===== src/rtl/uart_tx_arbiter.sv =====
// rtl/uart_tx_arbiter.sv - round-robin message arbiter sharing one uart_tx among NUM_REQ channels
module uart_tx_arbiter #(
    parameter int NUM_REQ      = 4,
    parameter int MAX_BURST    = 16,
    parameter int IDLE_TIMEOUT = 64
) (
    input  logic                   clk,
    input  logic                   rst_n,
    input  logic [NUM_REQ-1:0]     req_valid_i,
    input  logic [NUM_REQ*8-1:0]   req_data_i,
    input  logic [NUM_REQ-1:0]     req_last_i,
    output logic [NUM_REQ-1:0]     req_ready_o,
    output logic                   tx_valid_o,
    output logic [7:0]             tx_data_o,
    input  logic                   tx_ready_i,
    output logic [NUM_REQ-1:0]     grant_o,
    output logic                   busy_o
);

    localparam int PW = $clog2(NUM_REQ);
    localparam int CW = (MAX_BURST > 0) ? $clog2(MAX_BURST + 1) : 1;
    localparam int TW = (IDLE_TIMEOUT > 0) ? $clog2(IDLE_TIMEOUT + 1) : 1;

    typedef enum logic {S_IDLE, S_GRANT} state_t;

    state_t              r_state, w_state_next;
    logic [PW-1:0]       r_ptr, w_ptr_next;
    logic [PW-1:0]       r_gidx, w_gidx_next;
    logic [NUM_REQ-1:0]  r_grant, w_grant_next;
    logic [CW-1:0]       r_cnt, w_cnt_next;
    logic [TW-1:0]       r_timer, w_timer_next;
    logic [PW-1:0]       w_pick;
    logic [PW-1:0]       w_ptr_after;
    logic                w_found;
    logic                w_gvalid;
    logic                w_xfer;
    int                  w_idx;

    assign w_gvalid    = req_valid_i[r_gidx];
    assign w_xfer      = (r_state == S_GRANT) && w_gvalid && tx_ready_i;
    assign w_ptr_after = (r_gidx == PW'(NUM_REQ - 1)) ? '0 : r_gidx + 1'b1;
    assign grant_o     = r_grant;
    assign busy_o      = (r_state == S_GRANT);

    // Round-robin pick: first valid requester at or after the pointer, wrapping.
    always_comb begin
        w_found = 1'b0;
        w_pick  = r_ptr;
        w_idx   = 0;
        for (int k = 0; k < NUM_REQ; k++) begin
            w_idx = int'(r_ptr) + k;
            if (w_idx >= NUM_REQ) begin
                w_idx = w_idx - NUM_REQ;
            end
            if (!w_found && req_valid_i[w_idx]) begin
                w_found = 1'b1;
                w_pick  = PW'(w_idx);
            end
        end
    end

    // Next-state: grant on any request, release on last byte, burst limit or idle timeout.
    always_comb begin
        w_state_next = r_state;
        w_ptr_next   = r_ptr;
        w_gidx_next  = r_gidx;
        w_grant_next = r_grant;
        w_cnt_next   = r_cnt;
        w_timer_next = r_timer;
        case (r_state)
            S_IDLE: begin
                if (w_found) begin
                    w_state_next = S_GRANT;
                    w_gidx_next  = w_pick;
                    w_grant_next = NUM_REQ'(1) << w_pick;
                    w_cnt_next   = '0;
                    w_timer_next = '0;
                end
            end
            S_GRANT: begin
                if (w_xfer) begin
                    w_cnt_next   = r_cnt + 1'b1;
                    w_timer_next = '0;
                    if (req_last_i[r_gidx] ||
                        (MAX_BURST != 0 && w_cnt_next == CW'(MAX_BURST))) begin
                        w_state_next = S_IDLE;
                        w_grant_next = '0;
                        w_ptr_next   = w_ptr_after;
                        w_cnt_next   = '0;
                    end
                end else if (!w_gvalid) begin
                    // A stalled uart_tx (valid high, ready low) holds the timer.
                    w_timer_next = r_timer + 1'b1;
                    if (IDLE_TIMEOUT != 0 && w_timer_next == TW'(IDLE_TIMEOUT)) begin
                        w_state_next = S_IDLE;
                        w_grant_next = '0;
                        w_ptr_next   = w_ptr_after;
                        w_cnt_next   = '0;
                        w_timer_next = '0;
                    end
                end
            end
            default: w_state_next = S_IDLE;
        endcase
    end

    // State and arbitration registers with synchronous active-low reset.
    always_ff @(posedge clk) begin
        if (!rst_n) begin
            r_state <= S_IDLE;
            r_ptr   <= '0;
            r_gidx  <= '0;
            r_grant <= '0;
            r_cnt   <= '0;
            r_timer <= '0;
        end else begin
            r_state <= w_state_next;
            r_ptr   <= w_ptr_next;
            r_gidx  <= w_gidx_next;
            r_grant <= w_grant_next;
            r_cnt   <= w_cnt_next;
            r_timer <= w_timer_next;
        end
    end

    // Combinational pass-through of the granted channel; everything quiet when idle.
    always_comb begin
        tx_valid_o  = 1'b0;
        tx_data_o   = 8'h00;
        req_ready_o = '0;
        if (r_state == S_GRANT) begin
            tx_valid_o          = w_gvalid;
            tx_data_o           = req_data_i[8*r_gidx +: 8];
            req_ready_o[r_gidx] = tx_ready_i;
        end
    end

endmodule


===== config.mk =====
export PLATFORM = asap7
export DESIGN_NAME = uart_tx_arbiter
export DESIGN_NICKNAME = d
export VERILOG_FILES = /design/src/rtl/uart_tx_arbiter.sv
export SDC_FILE = /design/constraint.sdc
export NUM_CORES = 1
export LEC_CHECK = 0
export BUFFER_PORTS_ARGS = -buffer_cell BUFx2_ASAP7_75t_R
export CORE_MARGIN = 1.2
export CORE_UTILIZATION = 40
export CORNER = BC
export DETAILED_ROUTE_END_ITERATION = 10
export GPL_TIMING_DRIVEN = 0
export PLACE_DENSITY = 0.66
export SLEW_MARGIN = 20
export SYNTH_ARGS = -nofsm -noshare
export SYNTH_HDL_FRONTEND = slang
export SYNTH_SLANG_ARGS = --single-unit

===== constraint.sdc =====
# times in ps, capacitances in fF
create_clock -name clk -period 250 [get_ports clk]
set_clock_uncertainty 20 [all_clocks]
set_input_delay 25 -clock clk [delete_from_list [all_inputs] [get_ports clk]]
set_output_delay 25 -clock clk [all_outputs]
set_load 0.5 [all_outputs]

==> results.sh, run 1 <==
export IMPL_outcome="completed"
export IMPL_rsz0062_at_grt="true"
export IMPL_ys_seq_elements=21
export IMPL_synth_comb_area_leader="compound AO/OA/AOI/OAI gates"
export IMPL_place_detailed_hpwl_um=444
export IMPL_synth_cell_types=33
export IMPL_multi_input_comb_area_um2=16.4
export IMPL_critPathMaxStageDelay_ps=58
export IMPL_critical_path_required_ps=205
export IMPL_die_h_um=10.2
export IMPL_io_pins=61
export IMPL_syn_nets=255
export IMPL_start_util_pct=41.8
export IMPL_ant_nets=0
export IMPL_coreArea_um2=58.8
export IMPL_p_leak_uw=0.0204
export IMPL_drt_pre_antenna_iters=3
export IMPL_areaGrowthSynthToFinish_pct=28.8
export IMPL_synth_simple_gate_area_share_pct=28.7
export IMPL_root_buffer="BUFx2"
export IMPL_critical_path_startpoint_type="flip-flop"
export IMPL_die_area_um2=105
export IMPL_fmax_mhz=4050
export IMPL_fillers=355
export IMPL_ff_latch_area_um2=6.14
export IMPL_power_density_mw_per_mm2=11800
export IMPL_place_congestion=0.526
export IMPL_crit_chain="BUFx3, AND2x2, AO21x1, OR2x2, OA211x2, BUFx2"
export IMPL_grt_usage_pct=6.60
export IMPL_netlist_instances=212
export IMPL_post_route_period_util_pct=98.7
export IMPL_yosys_warnings=1
export IMPL_syn_cell_area_um2=24.6
export IMPL_clkTransAtPathRegs_ps=26
export IMPL_yosysSeqAreaShare_pct=24.9
export IMPL_final_core_util_pct=53.9
export IMPL_tightest_slew_ps=39.6
export IMPL_yosysTopAreaCellShare_pct=24.9
export IMPL_max_vdd_ir_drop_uv=2090
export IMPL_synth_adder_area_share_pct=0
export IMPL_synth_largest_area_cell="DFFHQNx1"
export IMPL_finalHoldViolations=0
export IMPL_cts_tree="done"
export IMPL_post_drt_wl_per_cell_um=1.65
export IMPL_critical_path_buf_inv_count=2
export IMPL_crit_path_max_fanout=7
export IMPL_grt_first_pass_wirelength_um=876
export IMPL_diodes=0
export IMPL_grt_pass1_vias=2005
export IMPL_maxCapViolCount=0
export IMPL_netlist_top_cells_area="DFFHQNx1 (25%), AO21x1 (11%), AND2x2 (9.2%)"
export IMPL_synth_xor_area_share_pct=1.30
export IMPL_drt_iter0_drc=51
export IMPL_clock_sink_count=21
export IMPL_vias_per_cell=6.17
export IMPL_die_width_um=10.2
export IMPL_port_buffers=59
export IMPL_worstSetupPathType="reg2out"
export IMPL_h_tree_depth=1
export IMPL_synth_main_ff_cell="DFFHQNx1"
export IMPL_cts_buffers=3
export IMPL_drc_errors=0
export IMPL_rows=28
export IMPL_syn_area_per_cell_um2=0.116
export IMPL_final_nets=325
export IMPL_grt_max_degree=12
export IMPL_arrival_ps=202
export IMPL_setup_viol_count_final=0
export IMPL_overflow=0
export IMPL_relSlewSlack_pct=87.6
export IMPL_postRouteWirelength_um=557
export IMPL_slowest_stage="DFFHQNx2"
export IMPL_synthArstFlopShare_pct=0
export IMPL_clk_latency_ps=35
export IMPL_finalSetupTns_ps=0
export IMPL_num_vias=2080
export IMPL_cts_buffer_depth=2
export IMPL_layout_drive_gt1_share_pct=56.6
export IMPL_cp_top_family="flip-flops"
export IMPL_period_needed_ps=247
export IMPL_maxSlewViolCount=0
export IMPL_hp_class="in2reg"
export IMPL_critPathCaptureType="primary output"
export IMPL_synth_compound_area_share_pct=36.6
routing by layer:
layer  vias to the layer above  wire (µm)  GRT usage (%)
M1                         891          -              -
M2                        1052        217           14.1
M5                           0         49           3.68
M4                          50         33           2.27
M3                          87        257           12.3
M6                           0          0              0
M7                           -          0              0
what timing repair did:
| item | CTS | global route |
|---|---|---|
| setup endpoints to repair | 8 | 10 |
| hold buffers | 1 | 0 |
| gates resized for setup | 9 | 5 |
| cloned | 0 | 1 |
| hold endpoints to repair | 2 | 0 |
| pin swaps | 0 | 2 |
| setup buffers | 0 | 4 |
registers in the layout (all words and copies together) (netlist names):
| register | count |
|---|---|
| r_timer | 7 |
| r_cnt | 5 |
| grant_o | 4 |
| r_gidx | 2 |
| r_ptr | 2 |
| busy_o | 1 |
logic make-up after synthesis:
group	after synthesis
DFF	21
buffers and inverters	35
AOI/OAI and AO/OA	78
and+or+nand+nor	76
xor gates and xnor gates	2
power breakdown:
part / switching [µW] / internal (µW) / total, µW
clock network: 38.8 / 21.5 / 60.3
logic: 75.1 / 96.4 / 171
registers: 7.07 / 135 / 142
cells in the mapped netlist, drive strengths merged (4+ instances only):
| master | number |
|---|---|
| OA21 | 5 |
| AO21 | 32 |
| OR3 | 11 |
| DFFHQN | 21 |
| OA211 | 19 |
| NAND2 | 6 |
| BUF | 11 |
| AND3 | 7 |
| AND2 | 26 |
| OR2 | 9 |
| NOR2 | 9 |
| AOI21 | 6 |
| AO31 | 4 |
| INV | 24 |
| AND4 | 4 |
worst reg2reg max path, stage delays in order, from the launching register on:
cell and delay (ps):
DFFHQNx2 58, INVx3 19, AO211x2 32, AO31x2 26, AO31x2 24, BUFx6f 16
OA211x2 22, AO31x2 17
per-stage QoR:
stage	total power [µW]	hold WS, ps	cell area (µm²)	std cells	worst slack, ps
final	374	4.56	31.7	337	3.33
after global routing	388	3.94	31.7	337	-3.51
after CTS	370	3.86	31.1	332	0.477
after detailed placement	310	20.8	30.5	327	2.99
after global placement	310	20.7	30.5	327	2.10
after floorplan	270	10.7	24.6	212	16.2
worst paths after layout:
| path | from | endpoint | slack, ps | cells after the start |
|---|---|---|---|---|
| worst min-delay path | rst_n | r_gidx[0] | 5 | 4 |
| worst min register to register | r_timer[6] | r_timer[6] | 21 | 2 |
| worst max register to register | r_gidx[1] | grant_o[3] | 9 | 7 |
| worst max-delay path | r_gidx[1] | tx_data_o[5] | 3 | 6 |
layout make-up:
cell class	instances	share of cell area, %
inverters	24	3.50
repair buffers	65	15.4
multi-input cells	156	51.7
flip-flops and latches	21	19.4
plain buffers	11	3.96
well taps	56	5.15
clock buffers	4	0.920
layout by cell type (no fill, tap or decap), types with 2 or more instances in the layout:
cell      netlist  layout
BUFx2           8      68
AO21x1         32      32
AND2x2         26      26
INVx1          21      21
DFFHQNx1       21      20
OA211x2        19      19
OR2x2           9       9
OR3x1           9       9
AND3x1          7       7
NOR2x1          7       7
BUFx6f          2       6
AOI21x1         6       6
NAND2x1         6       6
OA21x2          5       5
AO31x2          4       4
BUFx3           0       4
AND4x1          3       3
AO32x1          3       3
BUFx4f          1       2
INVx2           3       2
AO211x2         2       2
XOR2x2          2       2
NOR2x2          2       2
AO22x1          2       2
OAI21x1         2       2
OR3x4           2       2
No activity file was read; power rests on OpenSTA's default activity.
==> run 2, diff against run 1 <==
--- a/config.mk
+++ b/config.mk
@@ -6,12 +6,11 @@
 export NUM_CORES = 1
 export LEC_CHECK = 0
 export BUFFER_PORTS_ARGS = -buffer_cell BUFx2_ASAP7_75t_R
-export CORE_MARGIN = 1.2
-export CORE_UTILIZATION = 40
+export CORE_UTILIZATION = 45
 export CORNER = BC
 export DETAILED_ROUTE_END_ITERATION = 10
 export GPL_TIMING_DRIVEN = 0
-export PLACE_DENSITY = 0.66
+export PLACE_DENSITY = 0.72
 export SLEW_MARGIN = 20
 export SYNTH_ARGS = -nofsm -noshare
 export SYNTH_HDL_FRONTEND = slang
==> constraint.sdc (replaced) <==
# times in ps, capacitances in fF
create_clock -name clk -period 230 [get_ports clk]
set_clock_uncertainty 20 [all_clocks]
set_input_delay 23 -clock clk [delete_from_list [all_inputs] [get_ports clk]]
set_output_delay 23 -clock clk [all_outputs]
set_load 0.5 [all_outputs]
==> run 2 against run 1 <==
The flow now finishes with violations (setup timing). Utilization is 9.5 points higher. Sequential power is 9% higher. Total power is 18% higher. Global-route usage is 1.5 points higher. Routed wire length is 3.1% higher. Flip-flop and latch count stayed put. Register-to-register slack worse by 20 ps. Critical path type is now reg2reg.
==> results.sh, run 2 (same netlist as run 1, synthesis figures left out) <==
export IMPL_outcome="complete, but fails checks"
export IMPL_violations="setup timing"
export IMPL_max_vdd_ir_drop_uv=3660
export IMPL_crit_chain="INVx3, BUFx3, AO211x2, AO31x2, AO31x2, BUFx6f, OA211x2, AO31x2"
export IMPL_critical_path_startpoint_type="flip-flop"
export IMPL_clock_sink_count=21
export IMPL_ant_nets=0
export IMPL_cp_top_family="compound AO/OA/AOI/OAI gates"
export IMPL_tightest_slew_ps=37.8
export IMPL_grt_max_degree=12
export IMPL_h_tree_depth=1
export IMPL_io_pins=61
export IMPL_place_congestion=0.502
export IMPL_areaGrowthSynthToFinish_pct=38.0
export IMPL_critical_path_buf_inv_count=3
export IMPL_hold_path_startpoint="rst_n"
export IMPL_grt_first_pass_wirelength_um=939
export IMPL_final_nets=341
export IMPL_layout_drive_gt1_share_pct=59.9
export IMPL_num_vias=2258
export IMPL_port_buffers=59
export IMPL_grt_pass1_vias=2215
export IMPL_die_area_um2=88.2
export IMPL_die_h_um=9.39
export IMPL_overflow=0
export IMPL_rsz0062_at_grt="true"
export IMPL_place_detailed_hpwl_um=425
export IMPL_postRouteWirelength_um=574
export IMPL_post_route_period_util_pct=105
export IMPL_placed_cell_area_um2=30.5
export IMPL_crit_path_max_fanout=5
export IMPL_largest_reg_flops=7
export IMPL_die_width_um=9.39
export IMPL_finalSetupTns_ps=-141
export IMPL_finalHoldViolations=0
export IMPL_cts_tree="done"
export IMPL_clk_latency_ps=35
export IMPL_r2r_start="r_gidx[1]"
export IMPL_worstSetupPathType="reg2reg"
export IMPL_critPathMaxStageDelay_ps=58
export IMPL_cts_buffer_depth=2
export IMPL_relSlewSlack_pct=88.2
export IMPL_r2r_slack_ps=-10
export IMPL_layout_cells_most_common="BUFx2"
export IMPL_maxCapViolCount=0
export IMPL_critPathCaptureType="flip-flop"
export IMPL_cp_startpoint="r_gidx[1]"
export IMPL_fin_ws_ps=-10.4
export IMPL_fmax_mhz=4160
export IMPL_slowest_stage="DFFHQNx2"
export IMPL_drt_pre_antenna_iters=4
export IMPL_final_area_um2=33.9
export IMPL_maxSlewViolCount=0
export IMPL_p_leak_uw=0.0232
export IMPL_drc_errors=0
export IMPL_drt_iter0_drc=87
export IMPL_cts_buffers=3
export IMPL_grt_usage_pct=8.14
export IMPL_post_drt_wl_per_cell_um=1.64
export IMPL_power_density_mw_per_mm2=12900
export IMPL_arrival_ps=250
export IMPL_final_cell_mix="BUFx2 (60), AO21x1 (32), BUFx3 (23)"
export IMPL_place_inst=325
export IMPL_root_buffer="BUFx2"
export IMPL_setup_viol_count_final=21
export IMPL_regMostFlops="r_timer"
export IMPL_layoutNonFillerInstCount=351
export IMPL_cpMostUsedCell="AO31x2"
export IMPL_rows=27
export IMPL_diodes=0
export IMPL_clkTransAtPathRegs_ps=26
export IMPL_vias_per_cell=6.43
export IMPL_coreArea_um2=53.5
export IMPL_period_needed_ps=240
export IMPL_start_util_pct=45.9
export IMPL_critical_path_required_ps=240
export IMPL_hp_class="in2reg"
-- run 2: cell count changes in the layout (fill, tap and decap cells not counted), sizes merged --
cell  previous run  this run
BUF             80        96
-- run 2: repair_timing --
item	CTS	global route
endpoints found under the hold margin	2	0
gates resized for setup	31	6
cloned	2	0
hold buffers	1	0
setup buffers	16	4
endpoints found under the setup margin	20	25
pin swaps	9	11
-- run 2: area by class of cell --
type,instances,area [µm²]
fill,287,19.6
multi-input combinational,156,16.9
timing repair buffer,81,6.68
sequential,21,6.15
tap,54,1.57
buffer,11,1.28
inverter,24,1.11
clock buffer,4,0.292
-- run 2: final timing paths --
| kind | to | cells after the start |
|---|---|---|
| worst max-delay path | grant_o[3] | 8 |
| worst max register to register | grant_o[3] | 8 |
| worst min register to register | r_timer[6] | 2 |
| worst min-delay path | r_gidx[0] | 4 |
-- run 2: per-layer routing --
metal	wire length (µm)	GRT usage (%)
M2	216	17.2
M6	0	0
M3	277	16.8
M5	38	3.12
M7	0	0
M4	42	2.28
-- run 2: worst reg2reg max path, delay by kind of cell, from the launching register on --
kind	cells	stage delay [ps]
DFF	1	58
AOI/OAI and AO/OA	5	111
buffers and inverters	3	47
-- run 2: where the power goes --
group / leakage (µW) / switching (µW) / internal (µW)
registers: 0.00352 / 7.59 / 147
clock network: 0.000174 / 43.1 / 23.3
logic: 0.0195 / 89.8 / 128
total: 0.0232 / 140 / 299
-- run 2: through the flow --
stage	power, µW	hold slack, ps	util, %	worst slack, ps
after floorplan	293	8.68	-	-0.548
after global placement	336	20.3	56.9	-16.7
after detailed placement	336	21.8	56.9	-15.8
after CTS	433	5.01	62.3	-9.23
after global routing	452	5.14	63.4	-14.6
final	439	4.52	63.4	-10.4
==> run 3, diff against run 2 <==
==> constraint.sdc (replaced) <==
# times in ps, capacitances in fF
create_clock -name clk -period 230 [get_ports clk]
set_clock_uncertainty 20 [all_clocks]
set_input_delay 23 -clock clk [delete_from_list [all_inputs] [get_ports clk]]
set_output_delay 23 -clock clk [all_outputs]
set_load 1 [all_outputs]
==> run 3 against run 2 <==
The run still ends with setup timing unresolved. Maximum frequency decreased by 0.30%. Sequential share of layout area barely moved. Critical path depth stayed put. Clock power about the same. Sequential power is essentially flat. Cell count is the same. Utilization grew 0.11 points. Critical endpoint unchanged. Highest routed layer unchanged.
==> results.sh, run 3 (same netlist as run 1, synthesis figures left out) <==
export IMPL_cts_tree="done"
export IMPL_p_sw_share_pct=32.4
export IMPL_place_congestion=0.502
export IMPL_clock_sink_count=21
export IMPL_fin_ws_ps=-11.2
export IMPL_root_buffer="BUFx2"
export IMPL_layout_drive_gt1_share_pct=60.3
export IMPL_io_pins=61
export IMPL_drt_iter0_drc=54
export IMPL_setup_viol_count_final=22
export IMPL_layoutNonFillerInstCount=351
export IMPL_ant_nets=0
export IMPL_crit_path_max_fanout=5
export IMPL_fmax_mhz=4150
export IMPL_port_buffers=59
export IMPL_arrival_ps=251
export IMPL_m3WireLength_um=280
export IMPL_place_detailed_hpwl_um=425
export IMPL_maxCapViolCount=0
export IMPL_rsz0062_at_grt="true"
export IMPL_violations="setup timing"
export IMPL_rows=27
export IMPL_grt_max_degree=12
export IMPL_p_sw_uw=143
export IMPL_post_drt_wl_per_cell_um=1.63
export IMPL_final_core_util_pct=63.5
export IMPL_grt_usage_pct=8.11
export IMPL_p_leak_uw=0.0232
export IMPL_grt_first_pass_wirelength_um=935
export IMPL_power_density_mw_per_mm2=13000
export IMPL_wl_m4_um=41
export IMPL_hold_path_startpoint="rst_n"
export IMPL_vias_per_cell=6.43
export IMPL_overflow=0
export IMPL_worstSetupPathType="reg2reg"
export IMPL_final_nets=341
export IMPL_max_vdd_ir_drop_uv=3670
export IMPL_num_vias=2258
export IMPL_post_route_period_util_pct=105
export IMPL_die_width_um=9.39
export IMPL_critPathCaptureType="flip-flop"
export IMPL_relSlewSlack_pct=88.2
export IMPL_outcome="complete, but fails checks"
export IMPL_die_h_um=9.39
export IMPL_critical_path_required_ps=240
export IMPL_power_internal_uw=299
export IMPL_ff2ff_path_depth=8
export IMPL_tightest_slew_ps=37.7
export IMPL_start_util_pct=45.9
export IMPL_p_comb_share_pct=49.9
export IMPL_r2r_slack_ps=-11
export IMPL_regMostFlops="r_timer"
export IMPL_diodes=0
export IMPL_clkTransAtPathRegs_ps=27
export IMPL_hold_end="r_gidx[0]"
export IMPL_postRouteWirelength_um=572
export IMPL_drt_pre_antenna_iters=4
export IMPL_finalSetupTns_ps=-149
export IMPL_place_inst=325
export IMPL_clkPwrFrac_pct=15.1
export IMPL_holdPathStages=4
export IMPL_layout_cells_most_common="BUFx2"
export IMPL_r2r_start="r_gidx[1]"
export IMPL_dp_slack_ps=-15.8
export IMPL_hp_class="in2reg"
export IMPL_critical_path_startpoint_type="flip-flop"
export IMPL_die_area_um2=88.2
export IMPL_maxSlewViolCount=0
export IMPL_period_needed_ps=241
export IMPL_clk_latency_ps=35
export IMPL_areaGrowthSynthToFinish_pct=38.2
export IMPL_largest_reg_flops=7
export IMPL_drc_errors=0
export IMPL_final_cell_mix="BUFx2 (60), AO21x1 (32), BUFx3 (23)"
export IMPL_coreArea_um2=53.5
export IMPL_grt_pass1_vias=2222
export IMPL_h_tree_depth=1
export IMPL_power_total_uw=442
export IMPL_cts_buffer_depth=2
export IMPL_finalHoldViolations=0
export IMPL_highest_layer="M5"
export IMPL_r2r_end="grant_o[3]"
export IMPL_drt_m2_wl_um=214
export IMPL_p_seq_share_pct=35.0
export IMPL_cts_buffers=3
run 3: cell types whose count changed in the layout (fill, tap and decap cells not counted):
cell and change:
NAND2x1 -1, NAND2x2 +1
run 3: worst max path at each step:
stage	from	endpoint	cells after the start
6_report	r_gidx[1]	grant_o[3]	8
5_1_grt	r_gidx[1]	grant_o[3]	8
2_1_floorplan	r_gidx[1]	grant_o[3]	7
3_3_place_gp	r_gidx[0]	grant_o[3]	6
4_1_cts	r_gidx[1]	tx_data_o[0]	6
3_5_place_dp	r_gidx[0]	grant_o[3]	6
run 3: metal layers:
layer,vias to the layer above,global-route usage [%]
M7,-,0
M6,0,0
M5,0,3.12
M4,46,2.28
M3,129,16.9
M2,1160,17.0
M1,923,-
run 3: layout make-up:
| class | count | area, µm² |
|---|---|---|
| fill | 286 | 19.5 |
| multi-input combinational | 156 | 16.9 |
| timing repair buffer | 81 | 6.68 |
| sequential | 21 | 6.15 |
| tap | 54 | 1.57 |
| inverter | 24 | 1.11 |
| clock buffer | 4 | 0.292 |
| buffer | 11 | 1.28 |
run 3: through the flow:
step / cell area (µm²) / hold WS (ps)
final: 34.0 / 4.71
after floorplan: 24.6 / 8.68
after global placement: 30.5 / 20.3
after global routing: 34.0 / 4.89
after detailed placement: 30.5 / 21.8
after CTS: 33.4 / 5.01
run 3: what timing repair did:
action                                  CTS  global route
hold endpoints to repair                  2             0
hold buffers                              1             0
gates resized for setup                  32             6
setup buffers                            16             4
pin swaps                                10            11
endpoints found under the setup margin   20            25
gates cloned                              2             0
run 3: critical path, stage by stage, from the launching register on:
cell and delay, ps:
DFFHQNx2 58, INVx3 14, BUFx3 16, AO211x2 26, AO31x2 23, AO31x2 26, BUFx6f 15, OA211x2 20
AO31x2 17
run 3: power by group through the flow:
stage / Combinational (µW) / Sequential (µW) / Clock, µW
after floorplan: 137 / 158 / 0
after global placement: 179 / 159 / 0
after detailed placement: 179 / 159 / 0
after CTS: 214 / 155 / 67.3
after global routing: 228 / 155 / 70.8
final: 220 / 155 / 66.7
